File: src/rtl/gate_sweep_pkg.sv
// Shared types, op codes and reference functions for the gate truth-table sweeper.
package gate_sweep_pkg;

  typedef enum logic [1:0] {
    IDLE   = 2'd0,
    DRIVE  = 2'd1,
    SAMPLE = 2'd2,
    DONE   = 2'd3
  } state_t;

  localparam logic [2:0] OP_AND  = 3'd0;
  localparam logic [2:0] OP_OR   = 3'd1;
  localparam logic [2:0] OP_NAND = 3'd2;
  localparam logic [2:0] OP_NOR  = 3'd3;
  localparam logic [2:0] OP_XOR  = 3'd4;
  localparam logic [2:0] OP_XNOR = 3'd5;

  localparam int MAX_N = 8;

  function automatic logic op_legal(input logic [2:0] op);
    return (op <= OP_XNOR);
  endfunction

  // Bits at or above n are masked to the identity of each reduction, so a
  // narrow gate can be evaluated through the fixed-width vector.
  function automatic logic ref_eval(input logic [2:0] op,
                                    input logic [MAX_N-1:0] vec,
                                    input int unsigned n);
    logic [MAX_N-1:0] mask;
    logic             r;
    for (int i = 0; i < MAX_N; i++) mask[i] = (i < n);
    case (op)
      OP_AND:  r = &(vec | ~mask);
      OP_OR:   r = |(vec & mask);
      OP_NAND: r = ~&(vec | ~mask);
      OP_NOR:  r = ~|(vec & mask);
      OP_XOR:  r = ^(vec & mask);
      OP_XNOR: r = ~^(vec & mask);
      default: r = 1'b0;
    endcase
    return r;
  endfunction

endpackage

File: src/rtl/gate_ref_model.sv
// Combinational N-input reference gate; the golden function a sweep compares against.
module gate_ref_model
  import gate_sweep_pkg::*;
#(
  parameter int N = 2
) (
  input  logic [2:0]   op,
  input  logic [N-1:0] vec,
  output logic         y
);

  logic [MAX_N-1:0] vec_ext;

  always_comb begin
    vec_ext        = '0;
    vec_ext[N-1:0] = vec;
    y              = ref_eval(op, vec_ext, N);
  end

endmodule

File: src/rtl/gate_sweep_engine.sv
// Truth-table sweeper: drives every N-bit vector into a gate, samples and scores it.
// Optional feature macro: FIRST_FAIL_CAPTURE_EN (records the first failing vector).
module gate_sweep_engine
  import gate_sweep_pkg::*;
#(
  parameter int N      = 2,
  parameter int SETTLE = 2
) (
  input  logic         clk,
  input  logic         rst,
  input  logic         start,
  input  logic [2:0]   op,
  output logic [N-1:0] gate_in,
  input  logic         gate_out,
  output logic         busy,
  output logic         done,
  output logic         pass,
  output logic [N:0]   err_count,
  output logic [N:0]   vec_count,
  output state_t       state
`ifdef FIRST_FAIL_CAPTURE_EN
  ,
  output logic         first_fail_vld,
  output logic [N-1:0] first_fail_vec
`endif
);

  // Handshake: start is a one-cycle request taken only while busy is low;
  // done/pass/counts are registered, valid together once done is high, and
  // held until the next accepted start or rst.

  localparam int SCW = (SETTLE > 1) ? $clog2(SETTLE) : 1;
  localparam logic [SCW-1:0] SETTLE_LAST = SCW'(SETTLE - 1);
  localparam logic [N-1:0]   VEC_LAST    = '1;

  logic [SCW-1:0] settle_cnt;
  logic [2:0]     op_q;
  logic           exp_bit;
  logic           mismatch;
  logic [N:0]     err_next;

  gate_ref_model #(.N(N)) u_ref (
    .op (op_q),
    .vec(gate_in),
    .y  (exp_bit)
  );

  // Case-equality so an unknown DUT output is scored as a failure.
  assign mismatch = (gate_out !== exp_bit);
  assign err_next = err_count + {{N{1'b0}}, mismatch};

  always_ff @(posedge clk) begin
    if (rst) begin
      state      <= IDLE;
      gate_in    <= '0;
      busy       <= 1'b0;
      done       <= 1'b0;
      pass       <= 1'b0;
      err_count  <= '0;
      vec_count  <= '0;
      settle_cnt <= '0;
      op_q       <= OP_AND;
`ifdef FIRST_FAIL_CAPTURE_EN
      first_fail_vld <= 1'b0;
      first_fail_vec <= '0;
`endif
    end else begin
      case (state)
        IDLE, DONE: begin
          if (start) begin
            op_q       <= op;
            done       <= 1'b0;
            pass       <= 1'b0;
            err_count  <= '0;
            vec_count  <= '0;
            gate_in    <= '0;
            settle_cnt <= '0;
`ifdef FIRST_FAIL_CAPTURE_EN
            first_fail_vld <= 1'b0;
            first_fail_vec <= '0;
`endif
            if (op_legal(op)) begin
              busy  <= 1'b1;
              state <= DRIVE;
            end else begin
              // Nothing meaningful to sweep: report a failed, empty sweep.
              busy  <= 1'b0;
              done  <= 1'b1;
              state <= DONE;
            end
          end
        end
        DRIVE: begin
          if (settle_cnt == SETTLE_LAST) begin
            state <= SAMPLE;
          end else begin
            settle_cnt <= settle_cnt + SCW'(1);
          end
        end
        SAMPLE: begin
          err_count <= err_next;
          vec_count <= vec_count + (N+1)'(1);
`ifdef FIRST_FAIL_CAPTURE_EN
          if (mismatch && !first_fail_vld) begin
            first_fail_vld <= 1'b1;
            first_fail_vec <= gate_in;
          end
`endif
          if (gate_in == VEC_LAST) begin
            busy  <= 1'b0;
            done  <= 1'b1;
            pass  <= (err_next == '0);
            state <= DONE;
          end else begin
            gate_in    <= gate_in + N'(1);
            settle_cnt <= '0;
            state      <= DRIVE;
          end
        end
        default: state <= IDLE;
      endcase
    end
  end

endmodule

File: config.mk
export PLATFORM = asap7
export DESIGN_NAME = gate_sweep_engine
export DESIGN_NICKNAME = d
export VERILOG_FILES = /design/src/rtl/gate_sweep_pkg.sv /design/src/rtl/gate_ref_model.sv /design/src/rtl/gate_sweep_engine.sv
export SDC_FILE = /design/constraint.sdc
export NUM_CORES = 1
export LEC_CHECK = 0
export ABC_AREA = 0
export BUFFER_PORTS_ARGS = -buffer_cell BUFx2_ASAP7_75t_R
export CORE_MARGIN = 1
export CORE_UTILIZATION = 35
export CORNER = BC
export DETAILED_ROUTE_END_ITERATION = 8
export HOLD_SLACK_MARGIN = 12.0
export MAX_ROUTING_LAYER = M5
export SYNTH_ARGS = -nofsm -noshare
export SYNTH_HDL_FRONTEND = slang
export SYNTH_SLANG_ARGS = --single-unit
File: constraint.sdc
# times in ps, capacitances in fF
create_clock -name clk -period 490 [get_ports clk]
set_input_delay 49 -clock clk [delete_from_list [all_inputs] [get_ports clk]]
set_output_delay 49 -clock clk [all_outputs]
set_load 5 [all_outputs]
-- Word level (Yosys, flattened, before mapping)
Cells that the tools add are included.
W data, S select, Z words.
- bits of input ports: 7
- output and inout bits: 13
- word-level logic and storage cells: 71
- register bits after elaboration: 17
- muxes and demuxes: 26
- reduce and logical (&&, ||, !) cells: 17
- order comparisons: 1
- equal/unequal tests: 14
- $add $sub $neg: 4
- operator list (cell ; number):
    $mux W2 ; 6
    $pmux W3 S2 ; 2
    $mux W1 ; 10
    $reduce_and A2 Y1 ; 5
    $ne A2 B2 Y1 const B ; 4
    $reduce_xnor A8 Y1 ; 1
    $reduce_xor A8 Y1 ; 1
    $eq A2 B2 Y1 const B ; 3
    $eq A3 B2 Y1 const B ; 2
    $eq A3 B3 Y1 const B ; 2
    $logic_not A3 Y1 ; 2
    $pmux W1 S2 ; 3
    $pmux W1 S6 ; 1
    $pmux W2 S3 ; 1
    $reduce_and A3 Y1 ; 2
    $pmux W2 S2 ; 1
    $reduce_or A2 Y1 ; 2
    $add A3 B1 Y3 ; 1
    $add A3 B1 Y3 const B ; 1
    $eq A3 B1 Y1 const B ; 1
    $le A3 B3 Y1 const B ; 1
    $mux W3 ; 1
    $pmux W1 S3 ; 1
    $add A2 B1 Y2 const B ; 1
    other kinds (6) ; 7

-- Depth between registers and ports, before layout
Gate-level depths: netlist (run 1).
- depth after elaboration: 8
- mapped depth: 8

-- By module
A second synthesis (run 1) with hierarchy kept.
- cells, all modules: 111
- area total of the unflattened synthesis: 13.851 um^2
- modules (own cells, without submodules) (module ; area each (um^2) ; seq. area each (um^2) ; times used ; cells an instance):
    gate_sweep_engine ; 12.685 ; 4.957 ; 1 ; 101
    gate_ref_model ; 1.166 ; 0.000 ; 1 ; 10

-- Worst setup path before layout (run 1)
Ideal clock, no wire load.
- kind: flip-flop to flip-flop
- start point: reg gate_in[1]
- end point: reg pass
- stages on the path, launching flop included: 8
- clock period less this slack: 208.8 ps
- arrival time: 199.6 ps
- buffers on the path: 0
- required time: 480.8 ps
- path slack: 281.2 ps
- cell sequence: DFFHQNx1 MAJx2 XNOR2x1 OA222x2 XOR2x2 NOR2x1 AO32x1 AO32x1
- longest elaborated chain between the ends: 8
- RTL lines (element ; line ; RTL):
    start, declared ; gate_sweep_engine.sv:13 ; output logic [N-1:0] gate_in,
    start signal, assigned ; gate_sweep_engine.sv:115 ; gate_in <= gate_in + N'(1);
    $reduce_or A2 Y1 or $reduce_and A2 Y1 (tied branches) ; -- ;
    $logic_not A1 Y1, on equally long branches ; gate_sweep_pkg.sv:36, gate_sweep_pkg.sv:35 ;
    $pmux W1 S6 ; gate_sweep_pkg.sv:32 ; case (op)
    $nex A1 B1 Y1 ; gate_sweep_engine.sv:49 ; assign mismatch = (gate_out !== exp_bit);
    $add A3 B1 Y3 ; gate_sweep_engine.sv:50 ; assign err_next = err_count + {{N{1'b0}}, mismatch};
    $logic_not A3 Y1 ; gate_sweep_engine.sv:112 ; pass <= (err_next == '0);
    $mux W1 ; gate_sweep_engine.sv:109 ; if (gate_in == VEC_LAST) begin
    $pmux W1 S2 ; gate_sweep_engine.sv:68 ; case (state)
    end signal, assigned ; gate_sweep_engine.sv:112 ;
    end, declared ; gate_sweep_engine.sv:17 ; output logic pass,
Several ways; a longest one is shown, not always the timed one. The select of a mux whose other input is x is not followed.
A chain may end at the register's enable or synchronous reset.

-- Final worst setup path (run 1)
- start point: reg op_q[0]
- end point: reg pass
- longest elaborated chain between the ends: 7
- RTL lines (element ; line ; RTL):
    start, declared ; gate_sweep_engine.sv:37 ; logic [2:0] op_q;
    start signal, assigned ; gate_sweep_engine.sv:71 ; op_q <= op;
    $eq A3 B3 Y1, or another cell as far along ; gate_sweep_pkg.sv:32 ;
    $pmux W1 S6 (*) ; gate_sweep_pkg.sv:32 ;
    $nex A1 B1 Y1 (*) ; gate_sweep_engine.sv:49 ;
    $add A3 B1 Y3 (*) ; gate_sweep_engine.sv:50 ;
    $logic_not A3 Y1 (*) ; gate_sweep_engine.sv:112 ;
    $mux W1 (*) ; gate_sweep_engine.sv:109 ;
    $pmux W1 S2 (*) ; gate_sweep_engine.sv:68 ;
Mark *: on every way between the ends. The rest lies on a longest branch, timed or not. The select of a mux whose other input is x is not followed.

==> flow_summary.ini, run 1 <==
[place]
gp_congestion = 0.5453
dpl.hpwl_um = 189.8
dp_cells = 168
io_buffers = 19

[timing]
final.setup.tns_ps = 0
setup_viol = 0
maxClockFrequency_mhz = 4615
relSlewSlack_pct = 79.82
skew_ps = 2.225
fin_crit_sh_pct = 44.22
finalHoldViolCount = 0
rsz0062_at_grt = false
finalCriticalPeriod_ps = 216.7
drv_slew = 0
worstMarginPinSlew_ps = 64.57

[finish]
n_antenna_cell = 0
final_nets = 136
fin_cells = 172
fillers = 194
area_delta_synth_final_pct = 18.12
drive_gt1_share_pct = 42.19

[cts]
numCtsBuffers = 3
cts_resized = 0
cts_setup_buffers = 0
clock_path_buffers = 2
worstSkewPairLatency_ps = 33
cts_sinks = 17
hold_buffers = 0
htree_levels = 1
cts_tree = done
clk_pin_slew_ps = 22
cts_root_buf = BUFx2

[global_route]
grt_pass1_wl_um = 414
overflow = 0
grt_max_degree = 11
grt_pass1_vias = 957
track_usage_pct = 6.276

[route]
vias = 959
postRouteAntennaNets = 0
drt_iter0_drc = 5
routedWlPerCell_um = 1.413
drc = 0
viasPerCell = 5.576
drt_first_pass_iters = 2
wl_um = 243

[min_path]
hold_class = in -> reg

[pwr]
p_leak_nw = 9.751
powerDensity_nw_per_um2 = 7911
max-vdd-ir-drop_mv = 1.477

[floorplanning]
coreArea_sq_um = 36.89
die_y_um = 8.250
ioPinCount = 20
die_w_um = 8.250
fp-row-count = 22
dieArea_sq_um = 68.06
start_util_pct = 37.08

[yosys]
yosysUniqueCellTypes = 31
synth_most_common_cell = INVx1
yosysTopAreaCellShare_pct = 36.25
yosys_warnings = 1
syn_nets = 116
avgSynthCellArea_sq_um = 0.1255
synth_flop_cell = DFFHQNx1
synth_top_area_cell = DFFHQNx1
synth_area_leaders = DFFHQNx1 36%, OA21x2 6.7%, INVx1 6.1%, NAND2x1 5.8%, AOI21x1 4.3%
synthesis.area_sq_um = 13.68
synth_common_cells = 19 x INVx1, 17 x DFFHQNx1, 9 x NAND2x1, 9 x OA21x2
async_reset_ff_share_pct = 0
yosysSeqAreaShare_pct = 36.25
ys_seq_elements = 17
synth_cells = 109

[job]
drv_cap = 0

[setup_path]
worstPathRequired_ps = 523
critPathLaunchType = register
crit_type = reg -> reg
cp_max_fo = 7
end_kind = register
worst_ep_arrival_time_ps = 250

[run_status]
outcome = finished, final reports clean
-- flip-flops by register name (all words and copies together), names as in the netlist --
| signal | flops |
|---|---|
| vec_count | 3 |
| settle_cnt | 1 |
| pass | 1 |
| err_count | 3 |
| busy | 1 |
| done | 1 |
| gate_in | 2 |
| op_q | 3 |
| state | 2 |
-- cells in the final DEF (no fill, tap or decap) --
cell      count
XNOR2x1       1
AND2x2        5
BUFx2        23
AO221x1       1
MAJx2         2
OR3x1         2
AND3x1        3
DFFHQNx1     17
NOR2x1        4
OAI21x1       1
INVx1        19
OA222x2       1
OA22x2        1
NAND2x1       9
INVx2         1
AOI211x1      1
OR2x2         2
OR4x2         1
AOI21x1       5
OA211x2       4
XNOR2x2       1
AOI22x1       1
AO21x1        5
OR3x2         2
AO32x1        3
OR3x4         1
OA21x2        9
XOR2x2        1
OAI22x1       2
-- power breakdown --
part	internal (mW)	switching, mW
Sequential	0.0578	0.00473
Clock	0.0109	0.0166
Combinational	0.0172	0.0206
Total	0.0859	0.0419
-- per-layer routing --
metal	GRT usage (%)	routed length [um]
M7	-	0
M6	-	0
M5	1.933	11
M4	1.720	15
M3	9.853	120
M2	9.917	96
-- worst max-delay path, cell delays in order (launching register included) --
cell,delay [ps]
DFFHQNx1,56
MAJx2,28
XNOR2x1,15
OA222x2,27
XOR2x2,33
NOR2x1,12
AO32x1,24
AO32x1,22
-- cells by family after synthesis --
group / count (synthesis) / synth area share (%)
flip-flops: 17 / 36.25
AO/OA/AOI/OAI: 34 / 28.89
adder cells (fa/ha/maj): 2 / 1.919
XOR/XNOR: 3 / 3.625
buffers and inverters: 24 / 10.02
AND/OR/NAND/NOR: 29 / 19.30
-- layout make-up --
type	count	area, sq um	share of cell area, %
inverters	20	0.8894	5.505
well taps	44	1.283	7.942
repair buffers	19	1.385	8.574
flip-flops and latches	17	4.957	30.69
multi-input cells	68	7.348	45.49
clock buffers	4	0.2916	1.805
-- worst paths after layout --
kind / from / endpoint / slack [ps] / cells after the start
min: rst / err_count[0] / 34 / 2
max: op_q[0] / pass / 273 / 7
min reg2reg: pass / pass / 46 / 2
max reg2reg: op_q[0] / pass / 273 / 7
-- metrics by stage --
stage	hold WS (ps)	power (mW)	utilization, %	area, sq um	setup WS, ps
2_1_floorplan	46.43	0.09827	-	13.68	281.2
3_3_place_gp	45.83	0.1024	43.00	15.86	272.8
3_5_place_dp	46.33	0.1026	43.00	15.86	270.1
4_1_cts	33.67	0.1285	43.79	16.15	274.3
5_1_grt	34.48	0.1316	43.79	16.15	268.7
6_report	33.68	0.1278	43.79	16.15	273.3
(Power assumes the default switching activity.)
==> run 2: changes to the inputs <==
==> constraint.sdc (replaced) <==
# times in ps, capacitances in fF
create_clock -name clk -period 175 [get_ports clk]
set_input_delay 17.5 -clock clk [delete_from_list [all_inputs] [get_ports clk]]
set_output_delay 17.5 -clock clk [all_outputs]
set_load 5 [all_outputs]
==> run 2 against run 1 <==
- the run now ends with negative setup slack unresolved
- first-iteration DRC count shrank 20%
- maximum frequency up 6.6%
- cell area grew 13%
- die area is the same
==> flow_summary.ini, run 2 (synthesized netlist as in run 1, its figures left out) <==
[cts]
clock_path_buffers = 2
clk_pin_slew_ps = 25
cts_sinks = 17
worstSkewPairLatency_ps = 35
cts_tree = done
htree_levels = 1
cts_resized = 0
cts_root_buf = BUFx2
numCtsBuffers = 3

[finish]
fillers = 204
area_delta_synth_final_pct = 34.01
final_nets = 154
final_cell_mix = 28 x BUFx2, 19 x INVx1, 16 x DFFHQNx1
largestRegisters = err_count: 3 flops, op_q: 3 flops, vec_count: 3 flops
n_antenna_cell = 0
final_common_cell = BUFx2
seq_area_sq_um = 4.972
multi_input_area_sq_um = 7.523
drive_gt1_share_pct = 51.37

[timing]
fin_crit_sh_pct = 116.1
rsz0062_at_grt = true
setup_viol = 4
maxClockFrequency_mhz = 4922
worst_slack_ps = -28.18
skew_ps = 3.158
worstMarginPinSlew_ps = 41.10
finalHoldViolCount = 0
finalCriticalPeriod_ps = 203.2
drv_slew = 0
relSlewSlack_pct = 87.16

[setup_path]
crit_start = gate_in[1]
max_stage_delay_ps = 51
r2r_slack_ps = -28
crit_cells = 8
worstPathRequired_ps = 200
critical-path-top-delay-family = compound AO/OA/AOI/OAI gates
worstRegToRegCells = 8
path_cells = MAJx2, XNOR2x1, OA222x2, XOR2x2, BUFx3, OAI21x1, AO21x1, AOI21x1
cp_num_buf_inv = 1
crit_type = reg -> reg
critPathLaunchType = register
cp_max_fo = 7
timing.rr.end = err_count[2]
end_kind = register
worst_ep_arrival_time_ps = 228
crit_end = err_count[2]
crit_path_top_delay_cell = DFFHQNx2
r2r_start = gate_in[1]

[place]
io_buffers = 19
gp_congestion = 0.5433
place_ws_ps = -29.60
dpl.hpwl_um = 192.7

[pwr]
max-vdd-ir-drop_mv = 7.094
p_leak_nw = 12.38
powerDensity_nw_per_um2 = 24940
finalPower_mw = 0.4570

[global_route]
grt_pass1_wl_um = 421
grt_pass1_vias = 993
overflow = 0
track_usage_pct = 6.416
grt_max_degree = 12

[route]
wl_um = 258
vias = 1037
viasPerCell = 5.458
drt_iter0_drc = 4
postRouteAntennaNets = 0
drt_first_pass_iters = 2
drc = 0
routedWlPerCell_um = 1.358

[job]
drv_cap = 0

[floorplanning]
start_util_pct = 37.08
ioPinCount = 20
dieArea_sq_um = 68.06
coreArea_sq_um = 36.89
die_w_um = 8.250
fp-row-count = 22
die_y_um = 8.250

[run_status]
violations = negative setup slack
outcome = finished with violations

[min_path]
hold_class = in -> reg
run 2: cell count changes in the layout (fill, tap and decap cells not counted), sizes merged:
| cell | previous run | this run |
|---|---|---|
| BUF | 23 | 41 |
run 2: report_power, final:
part	internal [mW]	switching [mW]	total, mW
logic	0.0652	0.0665	0.132
clock network	0.0991	0.0541	0.153
registers	0.162	0.0103	0.172
run 2: per-stage QoR:
step / hold slack [ps] / setup TNS, ps / util, % / std cells / instance area, sq um
after global routing: 12.10 / -105.0 / 49.68 / 190 / 18.33
after CTS: 12.74 / -93.99 / 49.21 / 188 / 18.15
after global placement: 39.25 / -97.65 / 45.85 / 177 / 16.91
after detailed placement: 39.72 / -103.6 / 45.85 / 177 / 16.91
final: 12.84 / -96.80 / 49.68 / 190 / 18.33
after floorplan: 26.29 / -110.0 / - / 109 / 13.88
run 2: area by class of cell:
class	instances	area share, %
multi-input cells	68	41.05
flip-flops and latches	17	27.13
repair buffers	37	16.31
well taps	44	7.001
inverters	20	4.932
clock buffers	4	3.580
run 2: worst reg2reg max path, stage delays in order (launching register included):
cell and delay [ps]:
DFFHQNx2 51, MAJx2 22, XNOR2x1 16, OA222x2 26, XOR2x2 31, BUFx3 17
OAI21x1 6, AO21x1 17, AOI21x1 9
run 2: worst min-delay path by stage:
stage	from	endpoint	slack, ps	depth (start not counted)
final	op[0]	op_q[0]	13	3
after global placement	rst	err_count[0]	39	2
after detailed placement	rst	err_count[2]	40	2
after CTS	op[0]	op_q[0]	13	3
after floorplan	start	state[0]	26	2
after global routing	op[0]	op_q[0]	12	3
run 2: repair_timing:
item	CTS	global route
setup buffers	1	2
pin swaps	0	2
setup endpoints to repair	4	5
hold buffers	6	0
gates cloned	0	0
hold endpoints to repair	10	0
run 2: layer usage:
metal	global-route usage, %	wire (um)	up-vias
M6	-	0	0
M4	2.088	13	12
M1	-	-	440
M5	1.418	7	0
M3	9.569	120	39
M7	-	0	-
M2	10.90	116	546
